**src/rtl/uart_pkg.sv**
```systemverilog
// Shared UART encodings, oversampling constants and rx FSM state codes (also used by the TX core).
package uart_pkg;

    localparam int unsigned OVERSAMPLE = 16;

    localparam logic [3:0] TICK_DECIDE      = 4'd9;   // majority of ticks 7,8,9
    localparam logic [3:0] TICK_HALF_DECIDE = 4'd7;   // half stop bit: majority of ticks 5,6,7
    localparam logic [3:0] TICK_LAST        = 4'd15;

    // stop_type 2 and 3 both mean two stop bits
    localparam logic [1:0] STOP_1   = 2'd0;
    localparam logic [1:0] STOP_1P5 = 2'd1;

    localparam logic [1:0] CHECK_EVEN  = 2'd0;
    localparam logic [1:0] CHECK_ODD   = 2'd1;
    localparam logic [1:0] CHECK_MARK  = 2'd2;
    localparam logic [1:0] CHECK_SPACE = 2'd3;

    localparam logic [2:0] ST_IDLE   = 3'd0;
    localparam logic [2:0] ST_START  = 3'd1;
    localparam logic [2:0] ST_DATA   = 3'd2;
    localparam logic [2:0] ST_PARITY = 3'd3;
    localparam logic [2:0] ST_STOP   = 3'd4;
    localparam logic [2:0] ST_BREAK  = 3'd5;

    function automatic logic majority3(input logic a, input logic b, input logic c);
        return (a & b) | (a & c) | (b & c);
    endfunction

endpackage

```
**src/rtl/uart_rx_sampler_if.sv**
```systemverilog
// Receiver-side bundle: line, enable and frame configuration in; byte, status and pulses out.
interface uart_rx_sampler_if #(
    parameter int unsigned BAUD_DIV_WIDTH = 8
);
    logic                      en;
    logic [BAUD_DIV_WIDTH-1:0] baud_div;
    logic [1:0]                data_type;
    logic [1:0]                stop_type;
    logic                      check_en;
    logic [1:0]                check_type;
    logic                      rx;
    logic [7:0]                data;
    logic                      busy;
    logic                      ack;
    logic                      err;
    logic                      brk;

    modport master (
        output en, baud_div, data_type, stop_type, check_en, check_type, rx,
        input  data, busy, ack, err, brk
    );

    modport slave (
        input  en, baud_div, data_type, stop_type, check_en, check_type, rx,
        output data, busy, ack, err, brk
    );
endinterface

```
**src/rtl/uart_baud_tick.sv**
```systemverilog
// 16x oversample tick generator: counts 0..div, ticks on div, synchronous clear realigns phase.
module uart_baud_tick #(
    parameter int unsigned WIDTH = 8
) (
    input  logic             clk,
    input  logic             rst,
    input  logic             clr,
    input  logic [WIDTH-1:0] div,
    output logic             tick
);
    logic [WIDTH-1:0] cnt;

    assign tick = (cnt == div);

    always_ff @(posedge clk) begin
        if (rst || clr || tick) cnt <= '0;
        else                    cnt <= cnt + 1'b1;
    end
endmodule

```
**src/rtl/uart_rx_sampler.sv**
```systemverilog
// Oversampling UART receiver front end: sync, start detect, 3-tick majority, 5-8 data bits, parity, stop.
// Define UART_RX_BREAK_DETECT_EN to report all-zero frames as brk instead of ack+err.
module uart_rx_sampler
    import uart_pkg::*;
#(
    parameter int unsigned BAUD_DIV_WIDTH = 8
) (
    input logic               clk,
    input logic               rst,
    uart_rx_sampler_if.slave  bus
);
    logic rx_m, rx_s, rx_prev;
    logic [2:0] state;
    logic [BAUD_DIV_WIDTH-1:0] div_l;
    logic [1:0] dtype_l, stype_l, ctype_l;
    logic       cen_l;
    logic [3:0] os_cnt;
    logic [2:0] bit_cnt;
    logic       stop_cnt;
    logic [1:0] hist;
    logic [7:0] shreg, data_q;
    logic       par_err, stop_err;
    logic       ack_q, err_q, brk_q;
    logic       tick, start_det, half_bit, decide, bit_end, bit_val;
    logic       last_data, last_stop, exp_par;
`ifdef UART_RX_BREAK_DETECT_EN
    logic       all_zero;
`endif

    always_ff @(posedge clk) begin
        if (rst) begin
            {rx_m, rx_s, rx_prev} <= '1;
        end else begin
            rx_m    <= bus.rx;
            rx_s    <= rx_m;
            rx_prev <= rx_s;
        end
    end

    // rx_prev must be seen high first, so a line already low when en rises is not a start
    assign start_det = (state == ST_IDLE) && bus.en && rx_prev && !rx_s;

    uart_baud_tick #(.WIDTH(BAUD_DIV_WIDTH)) u_baud_tick (
        .clk  (clk),
        .rst  (rst),
        .clr  (start_det),
        .div  (div_l),
        .tick (tick)
    );

    assign half_bit  = (state == ST_STOP) && stop_cnt && (stype_l == STOP_1P5);
    assign decide    = tick && (os_cnt == (half_bit ? TICK_HALF_DECIDE : TICK_DECIDE));
    assign bit_end   = tick && (os_cnt == TICK_LAST);
    assign bit_val   = majority3(hist[1], hist[0], rx_s);
    assign last_data = (bit_cnt == ({1'b0, dtype_l} + 3'd4));
    assign last_stop = stop_cnt || (stype_l == STOP_1);

    always_comb begin
        exp_par = 1'b0;
        case (ctype_l)
            CHECK_EVEN:  exp_par = ^shreg;
            CHECK_ODD:   exp_par = ~^shreg;
            CHECK_MARK:  exp_par = 1'b1;
            CHECK_SPACE: exp_par = 1'b0;
        endcase
    end

    always_ff @(posedge clk) begin
        if (rst) begin
            state    <= ST_IDLE;
            div_l    <= '0;
            dtype_l  <= '0;
            stype_l  <= '0;
            ctype_l  <= '0;
            cen_l    <= 1'b0;
            os_cnt   <= '0;
            bit_cnt  <= '0;
            stop_cnt <= 1'b0;
            hist     <= '0;
            shreg    <= '0;
            data_q   <= '0;
            par_err  <= 1'b0;
            stop_err <= 1'b0;
            ack_q    <= 1'b0;
            err_q    <= 1'b0;
            brk_q    <= 1'b0;
`ifdef UART_RX_BREAK_DETECT_EN
            all_zero <= 1'b0;
`endif
        end else begin
            ack_q <= 1'b0;
            err_q <= 1'b0;
            brk_q <= 1'b0;
            if (tick) begin
                os_cnt <= os_cnt + 1'b1;
                hist   <= {hist[0], rx_s};
            end
`ifdef UART_RX_BREAK_DETECT_EN
            if (decide) all_zero <= all_zero & ~bit_val;
`endif
            if (!bus.en) begin
                state <= ST_IDLE;
            end else begin
                case (state)
                    ST_IDLE: if (start_det) begin
                        div_l    <= bus.baud_div;
                        dtype_l  <= bus.data_type;
                        stype_l  <= bus.stop_type;
                        ctype_l  <= bus.check_type;
                        cen_l    <= bus.check_en;
                        os_cnt   <= '0;
                        bit_cnt  <= '0;
                        stop_cnt <= 1'b0;
                        shreg    <= '0;
                        par_err  <= 1'b0;
                        stop_err <= 1'b0;
`ifdef UART_RX_BREAK_DETECT_EN
                        all_zero <= 1'b1;
`endif
                        state    <= ST_START;
                    end
                    ST_START: begin
                        if (decide && bit_val) state <= ST_IDLE;
                        else if (bit_end)      state <= ST_DATA;
                    end
                    ST_DATA: begin
                        if (decide) shreg[bit_cnt] <= bit_val;
                        if (bit_end) begin
                            if (last_data) begin
                                bit_cnt <= '0;
                                state   <= cen_l ? ST_PARITY : ST_STOP;
                            end else begin
                                bit_cnt <= bit_cnt + 1'b1;
                            end
                        end
                    end
                    ST_PARITY: begin
                        if (decide)  par_err <= (bit_val != exp_par);
                        if (bit_end) state   <= ST_STOP;
                    end
                    ST_STOP: begin
                        // frame ends at the last stop mid-sample so the next start edge is not missed
                        if (decide) begin
                            if (!bit_val) stop_err <= 1'b1;
                            if (last_stop) begin
                                state <= ST_IDLE;
`ifdef UART_RX_BREAK_DETECT_EN
                                if (all_zero && !bit_val) begin
                                    brk_q <= 1'b1;
                                    state <= ST_BREAK;
                                end else
`endif
                                begin
                                    ack_q  <= 1'b1;
                                    err_q  <= par_err | stop_err | ~bit_val;
                                    data_q <= shreg;
                                end
                            end
                        end else if (bit_end) begin
                            stop_cnt <= 1'b1;
                        end
                    end
                    ST_BREAK: begin
`ifdef UART_RX_BREAK_DETECT_EN
                        if (rx_s) state <= ST_IDLE;
`else
                        state <= ST_IDLE;
`endif
                    end
                    default: state <= ST_IDLE;
                endcase
            end
        end
    end

    assign bus.data = data_q;
    assign bus.busy = (state != ST_IDLE);
    assign bus.ack  = ack_q & bus.en & ~rst;
    assign bus.err  = err_q & bus.en & ~rst;
    assign bus.brk  = brk_q & bus.en & ~rst;
endmodule
```
**src/flat_wrapper.sv**
```systemverilog
// flat-port wrapper written by rule: the top's interface ports become plain ports
module uart_rx_sampler_flat import uart_pkg::*;
#(
    parameter int unsigned BAUD_DIV_WIDTH = 8
)
  (clk, rst, bus_en, bus_baud_div, bus_data_type, bus_stop_type, bus_check_en, bus_check_type, bus_rx, bus_data, bus_busy, bus_ack, bus_err, bus_brk);
  uart_rx_sampler_if #(.BAUD_DIV_WIDTH(BAUD_DIV_WIDTH)) bus_i ();
  input logic clk;
  input logic rst;
  input wire logic [$bits(bus_i.en)-1:0] bus_en;
  input wire logic [$bits(bus_i.baud_div)-1:0] bus_baud_div;
  input wire logic [$bits(bus_i.data_type)-1:0] bus_data_type;
  input wire logic [$bits(bus_i.stop_type)-1:0] bus_stop_type;
  input wire logic [$bits(bus_i.check_en)-1:0] bus_check_en;
  input wire logic [$bits(bus_i.check_type)-1:0] bus_check_type;
  input wire logic [$bits(bus_i.rx)-1:0] bus_rx;
  output wire logic [$bits(bus_i.data)-1:0] bus_data;
  output wire logic [$bits(bus_i.busy)-1:0] bus_busy;
  output wire logic [$bits(bus_i.ack)-1:0] bus_ack;
  output wire logic [$bits(bus_i.err)-1:0] bus_err;
  output wire logic [$bits(bus_i.brk)-1:0] bus_brk;
  assign bus_i.en = bus_en;
  assign bus_i.baud_div = bus_baud_div;
  assign bus_i.data_type = bus_data_type;
  assign bus_i.stop_type = bus_stop_type;
  assign bus_i.check_en = bus_check_en;
  assign bus_i.check_type = bus_check_type;
  assign bus_i.rx = bus_rx;
  assign bus_data = bus_i.data;
  assign bus_busy = bus_i.busy;
  assign bus_ack = bus_i.ack;
  assign bus_err = bus_i.err;
  assign bus_brk = bus_i.brk;
  uart_rx_sampler #(.BAUD_DIV_WIDTH(BAUD_DIV_WIDTH)) u_core (.clk(clk), .rst(rst), .bus(bus_i));
endmodule
```
**config.mk**
```make
export PLATFORM = asap7
export DESIGN_NAME = uart_rx_sampler_flat
export DESIGN_NICKNAME = d
export VERILOG_FILES = /design/src/rtl/uart_pkg.sv /design/src/rtl/uart_rx_sampler_if.sv /design/src/rtl/uart_baud_tick.sv /design/src/rtl/uart_rx_sampler.sv /design/src/flat_wrapper.sv
export SDC_FILE = /design/constraint.sdc
export NUM_CORES = 1
export LEC_CHECK = 0
export ABC_AREA = 1
export ABC_CLOCK_PERIOD_IN_PS = 410
export BUFFER_PORTS_ARGS = -buffer_cell BUFx2_ASAP7_75t_R
export CAP_MARGIN = 20
export CORE_MARGIN = 1.5
export CORE_UTILIZATION = 60
export CORNER = TC
export DETAILED_ROUTE_END_ITERATION = 10
export MAX_ROUTING_LAYER = M5
export PLACE_DENSITY = 0.83
export SETUP_SLACK_MARGIN = 2.0
export SLEW_MARGIN = 0
export SYNTH_ARGS = -nofsm -noshare
export SYNTH_HDL_FRONTEND = slang
export SYNTH_SLANG_ARGS = --single-unit
```
**constraint.sdc**
```tcl
# times in ps, capacitances in fF
create_clock -name clk -period 410 [get_ports clk]
set_clock_uncertainty 20 [all_clocks]
set_input_delay 20.5 -clock clk [delete_from_list [all_inputs] [get_ports clk]]
set_output_delay 20.5 -clock clk [all_outputs]
set_load 1 [all_outputs]
```
* Yosys cells after proc, flatten, opt, wreduce, memory -nomap -nowiden
Index checks and enable logic that the tools add are counted.
** Cells by class
- Add/sub/neg operators :: 4
- Order comparisons :: 2
- Equal/unequal tests :: 25
- Muxes and demuxes :: 36
- Bitwise operators :: 17
- Reduce and logical (&&, ||, !) cells :: 33
** Operators by type and width (count)
- 3-bit 2-to-1 mux :: 12
- 4-bit 2-to-1 mux :: 5
- 8-bit 2-to-1 mux :: 2
- 2-bit by 1-bit inequality test with 1-bit output (second input constant) :: 8
- 8-bit case mux with 2 select lines :: 1
- 4-bit AND reduction :: 4
- 3-bit case mux with 5 select lines :: 1
- 5-bit AND reduction :: 2
- 1-bit logical AND :: 9
- 8-bit by 1-bit adder with 8-bit output (second input constant) :: 1
- 8-bit bitwise mux :: 1
- 8-bit equality test :: 1
- 1-bit 2-to-1 mux :: 8
- 8-bit XNOR reduction :: 1
- 8-bit XOR reduction :: 1
- 1-bit AND :: 7
- 7-bit AND reduction :: 1
- 3-bit by 2-bit equality test with 1-bit output (second input constant) :: 2
- 2-bit inequality test (second input constant) :: 3
- 1-bit NOT :: 6
- 1-bit case mux with 2 select lines :: 3
- 3-bit case mux with 2 select lines :: 1
- 2-bit nonzero test :: 3
- 5-bit OR reduction :: 1
- other kinds (25) :: 33
** Storage, ports and cells
- Register bits :: 59
- Input port bits :: 19
- Logic and storage cells :: 137

* Logic depth before layout (Yosys ltp)
- Depth after elaboration :: 9
- Gate-level depth with buffers :: 11
- Mapped depth without buffers :: 11

* Hierarchy
Synthesis repeated with hierarchy kept, for this count alone.
** Second synthesis, totals
- Cell total of the unflattened synthesis :: 368
- Area, all modules :: 47.093 µm²
** Modules (own cells, without submodules)
- uart_rx_sampler :: instances 1, cells each 311, area each 39.439 µm², sequential area each 14.872 µm²
- uart_baud_tick :: instances 1, cells each 57, area each 7.654 µm², sequential area each 2.333 µm²

* Least setup slack after synthesis
No wires, ideal clock.
- Path kind :: reg2reg
- Start point :: register u_core.state[0]
- End point :: register u_core.shreg[3]
- Setup time :: 21.6 ps
- Arrival :: 278.8 ps
- Required time :: 368.4 ps
- Slack :: 89.6 ps
- Cell stages (with the launch flop) :: 10
- Buffers on the path :: 1
- Cells stage by stage :: DFFHQNx1 NAND2x2 NOR2x2 NAND2x1 OAI21x1 NOR3x1 AND4x1 BUFx6f NAND3x1 AOI21x1
** Between the ends
- Word-level cells in the longest chain between the ends :: 8
- Elaborated cells on any way between the ends :: 16
** Ends and longest elaborated chain
- from (decl) :: RTL line uart_rx_sampler.sv:13 : logic [2:0] state;
- from (signal assigned) :: RTL line uart_rx_sampler.sv:131 : state <= cen_l ? ST_PARITY : ST_STOP;
- 3-bit equality test :: RTL line uart_rx_sampler.sv:51 : assign half_bit = (state == ST_STOP) && stop_cnt && (stype_l == STOP_1P5);
- 1-bit logical AND (2 in a row) :: RTL line uart_rx_sampler.sv:51
- 4-bit 2-to-1 mux :: RTL line uart_rx_sampler.sv:52 : assign decide = tick && (os_cnt == (half_bit ? TICK_HALF_DECIDE : TICK_DECIDE));
- 4-bit equality test :: RTL line uart_rx_sampler.sv:52
- 1-bit logical AND :: RTL line uart_rx_sampler.sv:52
- 2-bit by 1-bit inequality test with 1-bit output (no source line)
- 4-bit AND reduction (no source line)
- to (signal, indexed assignment) :: RTL line uart_rx_sampler.sv:127 : if (decide) shreg[bit_cnt] <= bit_val;
- to (decl) :: RTL line uart_rx_sampler.sv:21 : logic [7:0] shreg, data_q;
Parallel ways exist; a longest one is shown, timed or not.
A chain may end at the register's enable or synchronous reset.

* Worst setup path in the final report
- Start point :: register u_core.state[0]
- End point :: register u_core.shreg[2]
Same word-level chain as after synthesis.

==> results.tsv <==
stage	metric	value	unit
run_status	outcome	complete, no violations	
cts	post-CTS setup buffer count	0	
final_layout	Area Growth Syn to Fin	19.0	%
die	IO Count	31	
placement	I/O Buffers	29	
power	Pleak	54.0	nW
critical_path	Worst Path Max Fanout	8	
power	power per cell area	6960	nW/um2
logic_synthesis	synth unique cells	28	
critical_path	crit-path cells	NAND2x2 -> NOR2x2 -> NAND2x1 -> OAI21x1 -> NOR3x1 -> AND4x1 -> NAND2x1 -> AOI21x1	
global_route	GR Layer Usage M3	15.4	%
die	core area	77.4	um2
cts	Clk Latency, worst-skew pair	63	ps
timing	setup_tns	0	ps
final_layout	most common cell after layout, fill and taps aside	BUFx2	
logic_synthesis	flops & latches, synth	59	
detailed_routing	total number of vias	3435	
critical_path	Crit path largest cell delay	77	ps
cts	clock sinks	59	
placement	routability congestion estimate	0.585	
critical_path	CP bufs+invs	0	
critical_path	FF-to-FF Start	u_core.state[0]	
critical_path	R2R depth	8	
power	sw power	0.108	mW
die	initial core utilization	62.4	%
logic_synthesis	Simple-Gate Fraction of Synth Area	27.2	%
logic_synthesis	Mean Syn Cell Area	0.125	um2
power	VDD IR max	0.00229	V
power	share of total power in sequential cells	46.4	%
timing	Max Fclk	2750	MHz
critical_path	Startpoint Class	flip-flop	
critical_path	Crit. End Element	flip-flop	
logic_synthesis	syn_nets	405	
critical_path	Critical Path AT	391	ps
detailed_routing	WL final	892	um
final_layout	fin util	74.3	%
detailed_routing	antenna viol nets, final	0	
timing	final setup fails	0	
logic_synthesis	cell area after synthesis	48.4	um2
global_route	vias in the first global route	3306	
global_route	gr ovfl total	0	
power	clock power share	36.4	%
critical_path	CP endpoint	u_core.shreg[2]	
timing	Max-slew headroom	62.2	%
logic_synthesis	adder-cell share of the synthesized area	0	%
timing	fin crit period	364	ps
global_route	GR Util M2	17.1	%
timing	Hold Vio Cnt, Final	0	
final_layout	share of layout cells above drive strength 1	37.6	%
logic_synthesis	Post-synth top flop	DFFHQNx1	
cts	CTS Buf Count	9	
detailed_routing	Starting DRT DRC Count	91	
global_route	M4 usage	2.57	%
job	max_cap viols	0	
timing	hold slack final	6.93	ps
cts	CTS Buffer Depth	2	
critical_path	WP data required	437	ps
critical_path	CP Depth	8	
logic_synthesis	largest family of logic cells by synthesized area	simple AND/OR/NAND/NOR gates	
cts	H-tree depth	3	
global_route	largest net degree at the start of global routing	28	
critical_path	cell mode on critical path	NAND2x1	
final_layout	Layout Nets	490	
cts	hold buffers post-CTS	54	
die	Die Span Y	12.0	um
logic_synthesis	Async SR Flop Fraction	0	%
logic_synthesis	Ys Warns	1	
timing	measured slew at the worst slew-check pin	121	ps
power	combinational group share of total power	17.2	%
cts	root buffer cell	BUFx2	
critical_path	FF-to-FF setup slack	46	ps
timing	period utilisation layout	88.8	%
cts	Reg clk slew, reported paths	33	ps
cts	CTS tree	done	
critical_path	CP delay by family, top	simple AND/OR/NAND/NOR gates	
placement	Post-DP HPWL	625	um
final_layout	ANT cells	0	
detailed_routing	routed len/inst	1.65	um
power	switching share of power	26.9	%
critical_path	launch point of the worst path	u_core.state[0]	
cts	# resized after CTS	0	
final_layout	commonest cells after routing, fill and taps aside	BUFx2, DFFHQNx1, NAND2x1, INVx1, AOI21x1	
timing	RSZ-0062 raised after global routing	false	
critical_path	worst reg2reg path endpoint	u_core.shreg[2]	
detailed_routing	# DRC	0	
die	die area	143	um2
die	# rows	32	
die	die extent in x	12.0	um
power	cell-internal power	0.292	mW
global_route	All-Layer GR Usage	10.0	%
logic_synthesis	cells after synthesis	386	
logic_synthesis	XOR/XNOR Fraction of Synth Area	8.62	%
logic_synthesis	post-synthesis compound-gate area fraction	21.6	%
min_path	Worst Hold Class	input pin to flip-flop	
global_route	first-pass GRT wire length	1480	um
global_route	gr busiest metal	M2	
detailed_routing	first drt pass iteration count	4	
critical_path	Slowest-stage cell, CP	DFFHQNx1	
detailed_routing	post-DR vias/cell	6.36	
logic_synthesis	sequential share of the synthesized area	35.6	%
timing	Slew Viols, Final	0	
critical_path	CP Class	flip-flop to flip-flop	
[metal layers]
metal  wire length, um  part of all wire, %  up-vias
M7                   0                    0        -
M6                   0                    0        0
M2                 355                   40     1834
M1                   -                    -     1429
M3                 444                   50      141
M4                  71                  8.0       31
M5                  21                  2.4        0
[power groups by stage]
stage	Clock (mW)	Sequential (mW)	Combinational, mW
2_1_floorplan	0	0.192	0.0533
3_3_place_gp	0	0.193	0.0591
3_5_place_dp	0	0.194	0.0600
4_1_cts	0.145	0.186	0.0677
5_1_grt	0.152	0.186	0.0714
6_report	0.146	0.186	0.0687
[flip-flops by register name, indices dropped and copies added, names as in the netlist, 2 cells and up]
register                cells
u_core.state                3
u_core.stype_l              2
u_core.bus.data             8
u_core.div_l                8
u_core.dtype_l              2
u_core.os_cnt               4
u_core.ctype_l              2
u_core.bit_cnt              3
u_core.u_baud_tick.cnt      8
u_core.shreg                8
u_core.hist                 2
[final cells by class]
cell class	count	area [um2]
Clock buffer	15	1.85
Clock inverter	1	0.0729
Fill cell	380	19.9
Inverter	51	2.32
Multi-Input combinational cell	262	27.8
Sequential cell	59	17.2
Tap cell	64	1.87
Tie cell	1	0.0437
Timing Repair Buffer	87	6.40
[worst min-delay path by stage]
| stage | startpoint | end | cells after the start |
|---|---|---|---|
| floorplan | bus_rx | u_core.rx_m | 1 |
| global placement | u_core.rx_m | u_core.rx_s | 1 |
| detailed placement | u_core.rx_m | u_core.rx_s | 1 |
| CTS | bus_stop_type[1] | u_core.stype_l[1] | 5 |
| global route | bus_rx | u_core.rx_m | 5 |
| finish | bus_stop_type[1] | u_core.stype_l[1] | 5 |
[stage by stage]
stage,power (mW),setup WS [ps],std cells,cell area (um2)
2_1_floorplan,0.245,89.6,386,48.4
3_3_place_gp,0.252,57.6,470,51.7
3_5_place_dp,0.254,51.2,470,51.7
4_1_cts,0.399,47.5,540,57.5
5_1_grt,0.410,32.1,540,57.5
6_report,0.400,45.9,540,57.5
[cells in the mapped netlist (2+ instances only)]
master     n  share of area (%)
DFFHQNx1  59                 36
NAND2x1   53                9.6
INVx1     46                4.2
AOI21x1   29                7.0
AO21x1    27                4.9
NOR2x1    25                4.5
AND3x1    23                4.2
OA21x2    17                3.6
XOR2x2    15                5.0
OA211x2   14                3.4
BUFx2     12                1.8
XNOR2x2   11                3.6
OAI21x1   10                2.4
OR3x1     10                1.8
AND2x2     7                1.3
NAND3x1    6                2.0
INVx2      4               0.48
NOR2x2     4                1.2
NOR3x1     3               0.99
AND4x1     2               0.42
NAND2x2    2               0.60
[tightest hold or removal path: stages]
cell	delay, ps
BUFx2	15
BUFx2	17
BUFx2	17
OA21x2	22
BUFx2	17
[cells by family (layout without fill, tap and decap cells)]
logic type             after synthesis  in the layout
other                                1              1
buffers and inverters               64            154
AND/OR/NAND/NOR                    138            138
flip-flops                          59             59
XOR/XNOR                            26             26
AO/OA/AOI/OAI                       98             98
Note: power is estimated with default switching activity, not from simulation.
